## src/rtl/fft_frame_reader.sv

```systemverilog
// Ping-pong frame reader: drains a filled RAM buffer into the FFT core one sample at a time,
// while steering the write controller to the other buffer.
//
// state   | meaning
// IDLE    | waiting for ram_full from the write controller
// FETCH   | read enable on the buffer being drained
// LOAD    | capture RAM dout into fft_data
// PRESENT | fft_valid high, holding fft_data until fft_ready
module fft_frame_reader #(
  parameter int ADDR_W = 8,
  parameter int DATA_W = 16
) (
  input  logic              clock,
  input  logic              reset_n,
  input  logic              ram_full,
  output logic              sel_ram,
  output logic [ADDR_W-1:0] rd_addr,
  output logic              rd_en_ram_0,
  output logic              rd_en_ram_1,
  input  logic [DATA_W-1:0] ram_0_dout,
  input  logic [DATA_W-1:0] ram_1_dout,
  output logic [DATA_W-1:0] fft_data,
  output logic              fft_valid,
  output logic              fft_last,
  input  logic              fft_ready,
  output logic              busy,
  output logic              overrun,
  input  logic              clr_overrun
);

  typedef enum logic [1:0] {
    S_IDLE    = 2'd0,
    S_FETCH   = 2'd1,
    S_LOAD    = 2'd2,
    S_PRESENT = 2'd3
  } state_t;

  localparam logic [ADDR_W-1:0] LAST_ADDR = '1;

  state_t            state_q, state_d;
  logic              sel_ram_q, sel_ram_d;
  logic              rd_sel_q, rd_sel_d;
  logic [ADDR_W-1:0] rd_addr_q, rd_addr_d;
  logic [DATA_W-1:0] fft_data_q, fft_data_d;
  logic              overrun_q, overrun_d;
  logic              at_last;
  logic              start;
  logic              drop;

  always_ff @(posedge clock or negedge reset_n) begin
    if (!reset_n) begin
      state_q    <= S_IDLE;
      sel_ram_q  <= 1'b0;
      rd_sel_q   <= 1'b0;
      rd_addr_q  <= '0;
      fft_data_q <= '0;
      overrun_q  <= 1'b0;
    end else begin
      state_q    <= state_d;
      sel_ram_q  <= sel_ram_d;
      rd_sel_q   <= rd_sel_d;
      rd_addr_q  <= rd_addr_d;
      fft_data_q <= fft_data_d;
      overrun_q  <= overrun_d;
    end
  end

  always_comb begin
    state_d    = state_q;
    sel_ram_d  = sel_ram_q;
    rd_sel_d   = rd_sel_q;
    rd_addr_d  = rd_addr_q;
    fft_data_d = fft_data_q;
    overrun_d  = overrun_q;
    at_last    = (rd_addr_q == LAST_ADDR);
    start      = 1'b0;
    drop       = 1'b0;

    case (state_q)
      S_IDLE: begin
        start = ram_full;
      end
      S_FETCH: begin
        state_d = S_LOAD;
        drop    = ram_full;
      end
      S_LOAD: begin
        fft_data_d = rd_sel_q ? ram_1_dout : ram_0_dout;
        state_d    = S_PRESENT;
        drop       = ram_full;
      end
      S_PRESENT: begin
        // A new frame landing exactly on the final handshake chains straight into it.
        drop = ram_full && !(fft_ready && at_last);
        if (fft_ready) begin
          if (at_last) begin
            start   = ram_full;
            state_d = S_IDLE;
          end else begin
            rd_addr_d = rd_addr_q + 1'b1;
            state_d   = S_FETCH;
          end
        end
      end
      default: state_d = S_IDLE;
    endcase

    if (start) begin
      rd_sel_d  = sel_ram_q;
      sel_ram_d = ~sel_ram_q;
      rd_addr_d = '0;
      state_d   = S_FETCH;
    end

    if (clr_overrun) overrun_d = 1'b0;
    if (drop)        overrun_d = 1'b1;
  end

  assign sel_ram     = sel_ram_q;
  assign rd_addr     = rd_addr_q;
  assign rd_en_ram_0 = (state_q == S_FETCH) && !rd_sel_q;
  assign rd_en_ram_1 = (state_q == S_FETCH) && rd_sel_q;
  assign fft_data    = fft_data_q;
  assign fft_valid   = (state_q == S_PRESENT);
  assign fft_last    = fft_valid && at_last;
  assign busy        = (state_q != S_IDLE);
  assign overrun     = overrun_q;

endmodule

```

## config.mk

```make
export PLATFORM = ihp-sg13g2
export DESIGN_NAME = fft_frame_reader
export DESIGN_NICKNAME = d
export VERILOG_FILES = /design/src/rtl/fft_frame_reader.sv
export SDC_FILE = /design/constraint.sdc
export NUM_CORES = 1
export LEC_CHECK = 0
export BUFFER_PORTS_ARGS = -buffer_cell sg13g2_buf_2
export CAP_MARGIN = 10
export CORE_MARGIN = 20
export CORE_UTILIZATION = 33
export CTS_CLUSTER_DIAMETER = 100
export DETAILED_ROUTE_END_ITERATION = 8
export HOLD_SLACK_MARGIN = 0.1
export PLACE_DENSITY = 0.69
export SYNTH_ARGS = -nofsm -noshare
export SYNTH_HDL_FRONTEND = slang
export SYNTH_SLANG_ARGS = --single-unit
```

## constraint.sdc

```tcl
create_clock -name clock -period 3.1 [get_ports clock]
set_clock_uncertainty 0.05 [all_clocks]
set_input_delay 0.31 -clock clock [delete_from_list [all_inputs] [get_ports clock]]
set_output_delay 0.31 -clock clock [all_outputs]
set_load 0.05 [all_outputs]
```

==> impl_metrics.json, run 1 <==
{
  "hpwl_mm": 4.947,
  "worst-path-buf-inv": 1,
  "status": "finished, final reports clean",
  "n_antenna_cell": 0,
  "max_stage_delay_ns": 0.25,
  "metal2Wirelength_mm": 3.596,
  "drtIter0Drc": 33,
  "drt-total-wl_mm": 5.847,
  "drtAntennaViolNets": 0,
  "synth_cell_types": 24,
  "syn2layout_area_growth_pct": 30.96,
  "synthMuxAreaShare": 0.007037,
  "ys_seq_area_frac": 0.5510,
  "synth_cells": 155,
  "fin_crit_sh": 0.5050,
  "place_area_sq_um": 3230,
  "holdBufCountCts": 0,
  "cts_made_buffers": 9,
  "io_pins": 68,
  "ys_ff_latch": 29,
  "cts_tree": "built",
  "drc": 0,
  "cts-root-buf": "buf_4",
  "grt_pass1_vias": 1357,
  "postLayoutCellArea_sq_um": 3377,
  "vias_per_cell": 5.236,
  "drv_fanout": 0,
  "endpoint_kind": "primary output",
  "metal3_length_mm": 2.214,
  "wl_metal4_um": 36,
  "synth.avg_cell_area_sq_um": 16.63,
  "synthSimpleGateAreaFrac": 0.2329,
  "htree_num_levels": 3,
  "first_pass_iters": 4,
  "critPathKind": "flop to primary output",
  "synth.net_count": 192,
  "grt_first_pass_wirelength_mm": 8.884,
  "path_max_fanout": 6,
  "tap_cells": 0,
  "p_leak_nw": 257.8,
  "hold_violations": 0,
  "clk_path_buf_depth": 2,
  "final-setup-viol-count": 0,
  "fp.dieH_um": 128.4,
  "vias": 1267,
  "drive_gt1_frac": 0.3223,
  "p_per_area_nw_per_um2": 482.9,
  "mostFrequentLayoutCells": "67 x buf_2, 37 x a21oi_1, 29 x dfrbpq_1",
  "core-area_sq_um": 7305,
  "setup.worst_path.start_class": "flop",
  "hp-class": "input pin to flop",
  "die-area_sq_um": 16480,
  "antenna_found_initial": 0,
  "grt_usage": 0.05153,
  "fin_nets": 278,
  "cp.arrival_ns": 1.21,
  "max_freq_mhz": 638.8,
  "slew_violations": 0,
  "crit_family": "simple AND/OR/NAND/NOR gates",
  "rows": 22,
  "overflow": 0,
  "critPathRequiredTime_ns": 2.74,
  "synth_area_leaders": "dfrbpq_1 55%, a21oi_1 13%, nor2b_1 7.0%, nor2_1 6.5%, and2_1 1.8%",
  "yosys_warnings": 1,
  "clk_pin_slew_ns": 0.04,
  "max_cap_viol_count": 0,
  "finalSetupTns_ns": 0,
  "die_w_um": 128.4,
  "wl_per_cell_um": 24.16,
  "final_common_cell": "buf_2",
  "synth_comb_area_leader": "simple AND/OR/NAND/NOR gates",
  "slew_headroom": 0.8978,
  "start_util": 0.3530,
  "cts_setup_buffers": 0,
  "max-vdd-ir-drop_mv": 4.092,
  "clkLatencyLatePin_ns": 0.21,
  "crit_slowest_cell": "nor2_1",
  "clock-sinks": 29,
  "grt_max_degree": 9,
  "rsz0062_at_grt": "no",
  "worstPathCellList": "nand4_1 > nor2_1 > and2_1 > buf_2",
  "tightest_slew_ns": 0.2562,
  "fin_crit_ns": 1.566,
  "yosysTopAreaCell": "dfrbpq_1",
  "syn_area_sq_um": 2578,
  "synth_top_cell_area_share": 0.5510,
  "synth-xor-area-share": 0.01126,
  "gp_congestion": 0.5032,
  "ctsResizeCount": 0,
  "port_buffers": 67,
  "synth_compound_area_frac": 0.1682,
  "hold_ws_ns": 0.2251
}
[power by group]
group,total (mW),internal [mW],switching [mW]
Sequential,0.787,0.713,0.0737
Combinational,0.651,0.200,0.451
Clock,0.192,0.109,0.0832
[area by class of cell]
cell class              instances  area (sq um)
repair buffers                 82         716.7
fillers                       472          3928
inverters                       2         10.89
multi-input cells             117          1081
clock buffers                   9         130.6
flip-flops and latches         29          1421
clock inverters                 3         16.33
[flip-flops by register name, summed over array words and instances, names as in the netlist]
name / count
rd_sel_q: 1
fft_data: 16
rd_addr: 8
overrun: 1
sel_ram: 1
state_q: 2
[path summary, 6_finish.rpt]
| path | slack (ns) | to | from | depth (start not counted) |
|---|---|---|---|---|
| hold / removal | 0.23 | rd_addr[6] | ram_full | 2 |
| setup reg to reg | 1.79 | rd_sel_q | rd_addr[3] | 5 |
| min in group asynchronous | 0.25 | fft_data[15] | reset_n | 1 |
| hold reg to reg | 0.24 | sel_ram | sel_ram | 1 |
| setup / recovery | 1.53 | fft_last | rd_addr[3] | 4 |
| max in group asynchronous | 2.04 | fft_data[3] | reset_n | 4 |
[logic make-up (layout without fill, tap and decap cells)]
family / after synthesis / after routing
simple gates: 68 / 68
compound gates: 46 / 46
flops: 29 / 29
buf+inv: 9 / 96
xor+xnor: 2 / 2
mux: 1 / 1
[per-stage QoR]
step / setup WS [ns] / total power, mW / std cells / utilization
detailed placement: 1.754 / 1.455 / 230 / 0.4421
CTS: 1.530 / 1.653 / 242 / 0.4622
floorplan: 1.709 / 1.242 / 155 / -
global placement: 1.789 / 1.446 / 230 / 0.4421
finish: 1.534 / 1.630 / 242 / 0.4622
global route: 1.413 / 1.732 / 242 / 0.4622
[cells in the mapped netlist]
cell type  instances
nor3_1             4
nand4_1            3
a21oi_1           37
buf_1              5
or3_1              3
and2_1             5
inv_1              2
nand2b_1           1
buf_4              2
or2_1              1
nor2_1            23
and3_1             2
a21oi_2            1
o21ai_1            5
a22oi_1            1
a221oi_1           1
xor2_1             2
dfrbpq_1          29
nand3_1            3
a21o_1             1
nor2b_1           20
mux2_1             1
nand2_1            2
or3_2              1
[metal layers]
layer	track usage	part of all wire
Metal2	0.1437	0.62
Metal5	0	0
Metal4	0	0.0062
Metal3	0.07146	0.38
Power figures use the tool's default switching activity.
==> inputs of run 2 (changes only) <==
Settings changed: PLACE_DENSITY 0.69 to 0.72.
Clock period 3.1 ns to 1.4 ns, I/O delays scaled along.
==> run 2 against run 1 <==
Net effect: sequential cell count unchanged; register-to-register slack worse by 1.7 ns; clock power up 120%; largest cell class unchanged.
==> impl_metrics.json, run 2 (synthesis gave the netlist of run 1 again) <==
{
  "status": "finished, final reports clean",
  "hp-class": "input pin to flop",
  "r2r_end": "rd_addr[1]",
  "multi_input_area_sq_um": 1085,
  "n_antenna_cell": 0,
  "slew_headroom": 0.9009,
  "cts_tree": "built",
  "syn2layout_area_growth_pct": 37.44,
  "r2r_slack_ns": 0.14,
  "grt_first_pass_wirelength_mm": 9.367,
  "die-area_sq_um": 16480,
  "vias_per_cell": 5.307,
  "drive_gt1_frac": 0.3189,
  "endpoint_kind": "flop",
  "dp.cells": 232,
  "gp_congestion": 0.4784,
  "fillers": 445,
  "drtAntennaViolNets": 0,
  "overflow": 0,
  "path_max_fanout": 7,
  "drv_fanout": 0,
  "holdPathEnd": "fft_data[9]",
  "clk_pin_slew_ns": 0.03,
  "wl_per_cell_um": 23.98,
  "cts_made_buffers": 9,
  "place_area_sq_um": 3248,
  "rsz0062_at_grt": "no",
  "slew_violations": 0,
  "min_from": "ram_1_dout[9]",
  "metal3_length_mm": 2.003,
  "grt_max_degree": 9,
  "start_util": 0.3530,
  "rr_startpoint": "rd_addr[2]",
  "clk_path_buf_depth": 2,
  "fp.dieH_um": 128.4,
  "worstSetupStartpoint": "rd_addr[2]",
  "wl_metal4_um": 96,
  "place_ws_ns": 0.1820,
  "ff2ff_path_depth": 6,
  "fin_nets": 290,
  "cp.arrival_ns": 1.30,
  "finalSetupTns_ns": 0,
  "critPathKind": "flop to flop",
  "hold_depth": 3,
  "antenna_found_initial": 0,
  "clock-sinks": 29,
  "postLayoutCellArea_sq_um": 3544,
  "instances_no_fill": 254,
  "max_freq_mhz": 792.5,
  "p_leak_nw": 253.0,
  "drc": 0,
  "rows": 22,
  "worst_slack_ns": 0.1382,
  "mostFrequentLayoutCells": "69 x buf_2, 37 x a21oi_1, 29 x dfrbpq_1",
  "fin_crit_ns": 1.262,
  "metal2Wirelength_mm": 3.990,
  "setup.worst_path.start_class": "flop",
  "drtIter0Drc": 63,
  "grt_pass1_vias": 1356,
  "hold_violations": 0,
  "htree_num_levels": 3,
  "clkLatencyLatePin_ns": 0.21,
  "first_pass_iters": 4,
  "port_buffers": 67,
  "regArea_sq_um": 1421,
  "grt_usage": 0.05285,
  "vias": 1348,
  "hpwl_mm": 5.066,
  "drt-total-wl_mm": 6.090,
  "tightest_slew_ns": 0.2484,
  "tap_cells": 0,
  "max-vdd-ir-drop_mv": 6.812,
  "io_pins": 68,
  "largest_reg_flops": 16,
  "max_cap_viol_count": 0,
  "core-area_sq_um": 7305,
  "cts-root-buf": "buf_4",
  "fin_crit_sh": 0.9013,
  "final_common_cell": "buf_2",
  "p_per_area_nw_per_um2": 1034,
  "die_w_um": 128.4,
  "final-setup-viol-count": 0,
  "critPathRequiredTime_ns": 1.44
}
[run 2: cell types whose count changed in the layout (fill, tap and decap cells not counted)]
cell	before	now
dlygate4sd3_1	0	8
buf_1	15	17
buf_2	67	69
nor2_1	23	22
nor2_2	0	1
[run 2: repair_timing]
action	in CTS	in global routing
gates cloned	0	0
setup endpoints to repair	1	1
hold endpoints to repair	8	0
hold buffers	8	0
pin swaps	0	2
setup buffers	0	2
resized for setup	1	0
[run 2: worst max-delay path: stages (launching register included)]
cell      delay [ns]
dfrbpq_1        0.25
nand4_1         0.18
buf_1           0.13
or3_1           0.18
a21oi_2         0.13
buf_1           0.16
nor3_1          0.07
[run 2: metal layers]
metal | up-vias | part of all wire | track usage
Metal4 | 0 | 0.016 | 0
Metal1 | 755 | - | -
Metal2 | 577 | 0.66 | 0.1619
Metal3 | 16 | 0.33 | 0.06220
Metal5 | - | 0 | 0
[run 2: worst max-delay path by stage]
stage	end	slack, ns	cells after the start
2_1_floorplan	rd_sel_q	0.11	4
3_3_place_gp	rd_addr[5]	0.25	5
3_5_place_dp	rd_addr[0]	0.18	5
4_1_cts	fft_last	0.06	4
5_1_grt	rd_addr[4]	0.07	6
6_report	rd_addr[1]	0.14	6
[run 2: layout make-up]
| type | count | share of cell area |
|---|---|---|
| Sequential cell | 29 | 0.4009 |
| Multi-Input combinational cell | 117 | 0.3062 |
| Clock inverter | 3 | 0.004608 |
| Clock buffer | 9 | 0.03687 |
| Inverter | 2 | 0.003072 |
| Timing Repair Buffer | 94 | 0.2483 |
[run 2: where the power goes]
| group | internal, mW | total (mW) | switching [mW] |
|---|---|---|---|
| Sequential | 1.58 | 1.73 | 0.151 |
| Clock | 0.241 | 0.431 | 0.190 |
| Combinational | 0.471 | 1.50 | 1.03 |
[run 2: through the flow]
step                power (mW)  hold slack, ns    util
floorplan                2.750          0.1717       -
global placement         3.225          0.2294  0.4446
detailed placement       3.250          0.2344  0.4446
CTS                      3.700          0.1001  0.4831
global route             3.870          0.1060  0.4851
finish                   3.664          0.1045  0.4851
==> inputs of run 3 (changes only) <==
Settings changed: CORE_ASPECT_RATIO set to 0.75.
==> run 3 against run 2 <==
Net effect: sequential share of layout area is 2.1 points lower; worst setup slack worse by 0.069 ns; combinational power hardly changed; via count is 3.8% higher; die area is 0.45% higher; register-to-register slack worse by 0.04 ns; clock-buffer cell count stayed put; non-clock buffer count is 13 higher.
==> impl_metrics.json, run 3 (synthesis gave the netlist of run 1 again) <==
{
  "cts_made_buffers": 9,
  "clk_path_buf_depth": 2,
  "worstPathCellList": "nand4_1 > nor2_2 > and2_1 > buf_2",
  "hold_ws_ns": 0.1218,
  "drc": 0,
  "drtIter0Drc": 47,
  "grt_max_degree": 9,
  "max-vdd-ir-drop_mv": 6.504,
  "first_pass_iters": 4,
  "vias": 1399,
  "antenna_found_initial": 0,
  "critPathKind": "flop to primary output",
  "max_freq_mhz": 751.4,
  "slew_violations": 0,
  "worst-path-buf-inv": 1,
  "crit_family": "simple AND/OR/NAND/NOR gates",
  "largest_reg_flops": 16,
  "n_antenna_cell": 0,
  "tap_cells": 0,
  "setup.worst_path.start_class": "flop",
  "fin_crit_ns": 1.331,
  "wl_per_cell_um": 23.88,
  "p_total_mw": 3.699,
  "max_stage_delay_ns": 0.24,
  "min_from": "ram_0_dout[4]",
  "r2r_end": "rd_addr[1]",
  "hp-class": "input pin to flop",
  "die-area_sq_um": 16560,
  "postLayoutCoreUtil": 0.5114,
  "slew_headroom": 0.8509,
  "fin_nets": 303,
  "path_depth": 4,
  "syn2layout_area_growth_pct": 44.97,
  "hpwl_mm": 5.044,
  "mostFrequentLayoutCells": "70 x buf_2, 37 x a21oi_1, 29 x dfrbpq_1",
  "cts_tree": "built",
  "hold_violations": 0,
  "hold_depth": 4,
  "metal3_length_mm": 2.632,
  "p_leak_nw": 244.6,
  "max_cap_viol_count": 0,
  "p_per_area_nw_per_um2": 989.5,
  "start_util": 0.3528,
  "final_common_cell": "buf_2",
  "final-setup-viol-count": 0,
  "drv_fanout": 0,
  "path_max_fanout": 7,
  "fp.dieH_um": 116.6,
  "port_buffers": 67,
  "grt_usage": 0.05431,
  "clkLatencyLatePin_ns": 0.22,
  "wl_metal4_um": 40,
  "rr_startpoint": "rd_addr[2]",
  "overflow": 0,
  "core-area_sq_um": 7308,
  "metal2Wirelength_mm": 3.696,
  "fin_crit_sh": 0.9505,
  "clock-sinks": 29,
  "status": "finished, final reports clean",
  "die_w_um": 142.1,
  "gp_congestion": 0.5024,
  "tightest_slew_ns": 0.3738,
  "holdPathEnd": "fft_data[4]",
  "crit_slowest_cell": "dfrbpq_1",
  "cp.arrival_ns": 1.14,
  "clk_pin_slew_ns": 0.04,
  "endpoint_kind": "primary output",
  "drive_gt1_frac": 0.3109,
  "cts-root-buf": "buf_4",
  "critPathRequiredTime_ns": 1.21,
  "htree_num_levels": 3,
  "drtAntennaViolNets": 0,
  "grt_first_pass_wirelength_mm": 9.590,
  "drt-total-wl_mm": 6.376,
  "ff2ff_path_depth": 6,
  "grt_pass1_vias": 1483,
  "rows": 19,
  "vias_per_cell": 5.240,
  "io_pins": 68,
  "r2r_slack_ns": 0.10
}
## run 3: changes by cell type in the layout (fill, tap and decap cells not counted)
cell,delta
buf_2,+1
dlygate4sd3_1,+9
buf_1,+2
buf_8,+1
## run 3: routing by layer
metal,part of all wire,vias to the layer above,global-route usage
Metal5,0.00094,-,0
Metal4,0.0063,2,0
Metal3,0.41,16,0.08150
Metal2,0.58,601,0.1425
Metal1,-,780,-
## run 3: worst max-delay path by stage
stage                    start          to  slack, ns
floorplan           rd_addr[3]    rd_sel_q       0.11
global placement    rd_addr[0]  rd_addr[5]       0.22
detailed placement  rd_addr[0]  rd_addr[1]       0.13
CTS                 rd_addr[3]    fft_last       0.03
global route        rd_addr[4]    fft_last      -0.04
finish              rd_addr[2]    fft_last       0.07
## run 3: repair_timing
item,in CTS,in global routing
pin swaps,1,1
setup endpoints to repair,1,1
resized for setup,1,0
endpoints found under the hold margin,19,0
hold buffers,17,0
setup buffers,2,3
## run 3: area by class of cell
| class | instances | area, sq um |
|---|---|---|
| sequential | 29 | 1421 |
| fill | 442 | 3571 |
| clock inverter | 3 | 16.33 |
| multi-input combinational | 117 | 1085 |
| inverter | 2 | 10.89 |
| clock buffer | 9 | 130.6 |
| timing repair buffer | 107 | 1074 |
## run 3: power breakdown
part | switching, mW | total (mW) | internal, mW
logic | 1.03 | 1.53 | 0.505
clock network | 0.195 | 0.435 | 0.241
registers | 0.154 | 1.73 | 1.58
total | 1.37 | 3.70 | 2.32
## run 3: worst min-delay path, delay by kind of cell
kind                   cells  cell delay [ns]
buffers and inverters      1             0.06
AND/OR/NAND/NOR            1             0.06
AO/OA/AOI/OAI              2             0.09
## run 3: metrics by stage
stage	cells	instance area [sq um]	TNS (ns)	setup slack, ns
finish	267	3738	0	0.06923
global route	267	3738	-0.04996	-0.03502
CTS	264	3716	0	0.03432
detailed placement	233	3271	0	0.1317
global placement	233	3271	0	0.2241
floorplan	155	2578	0	0.1059
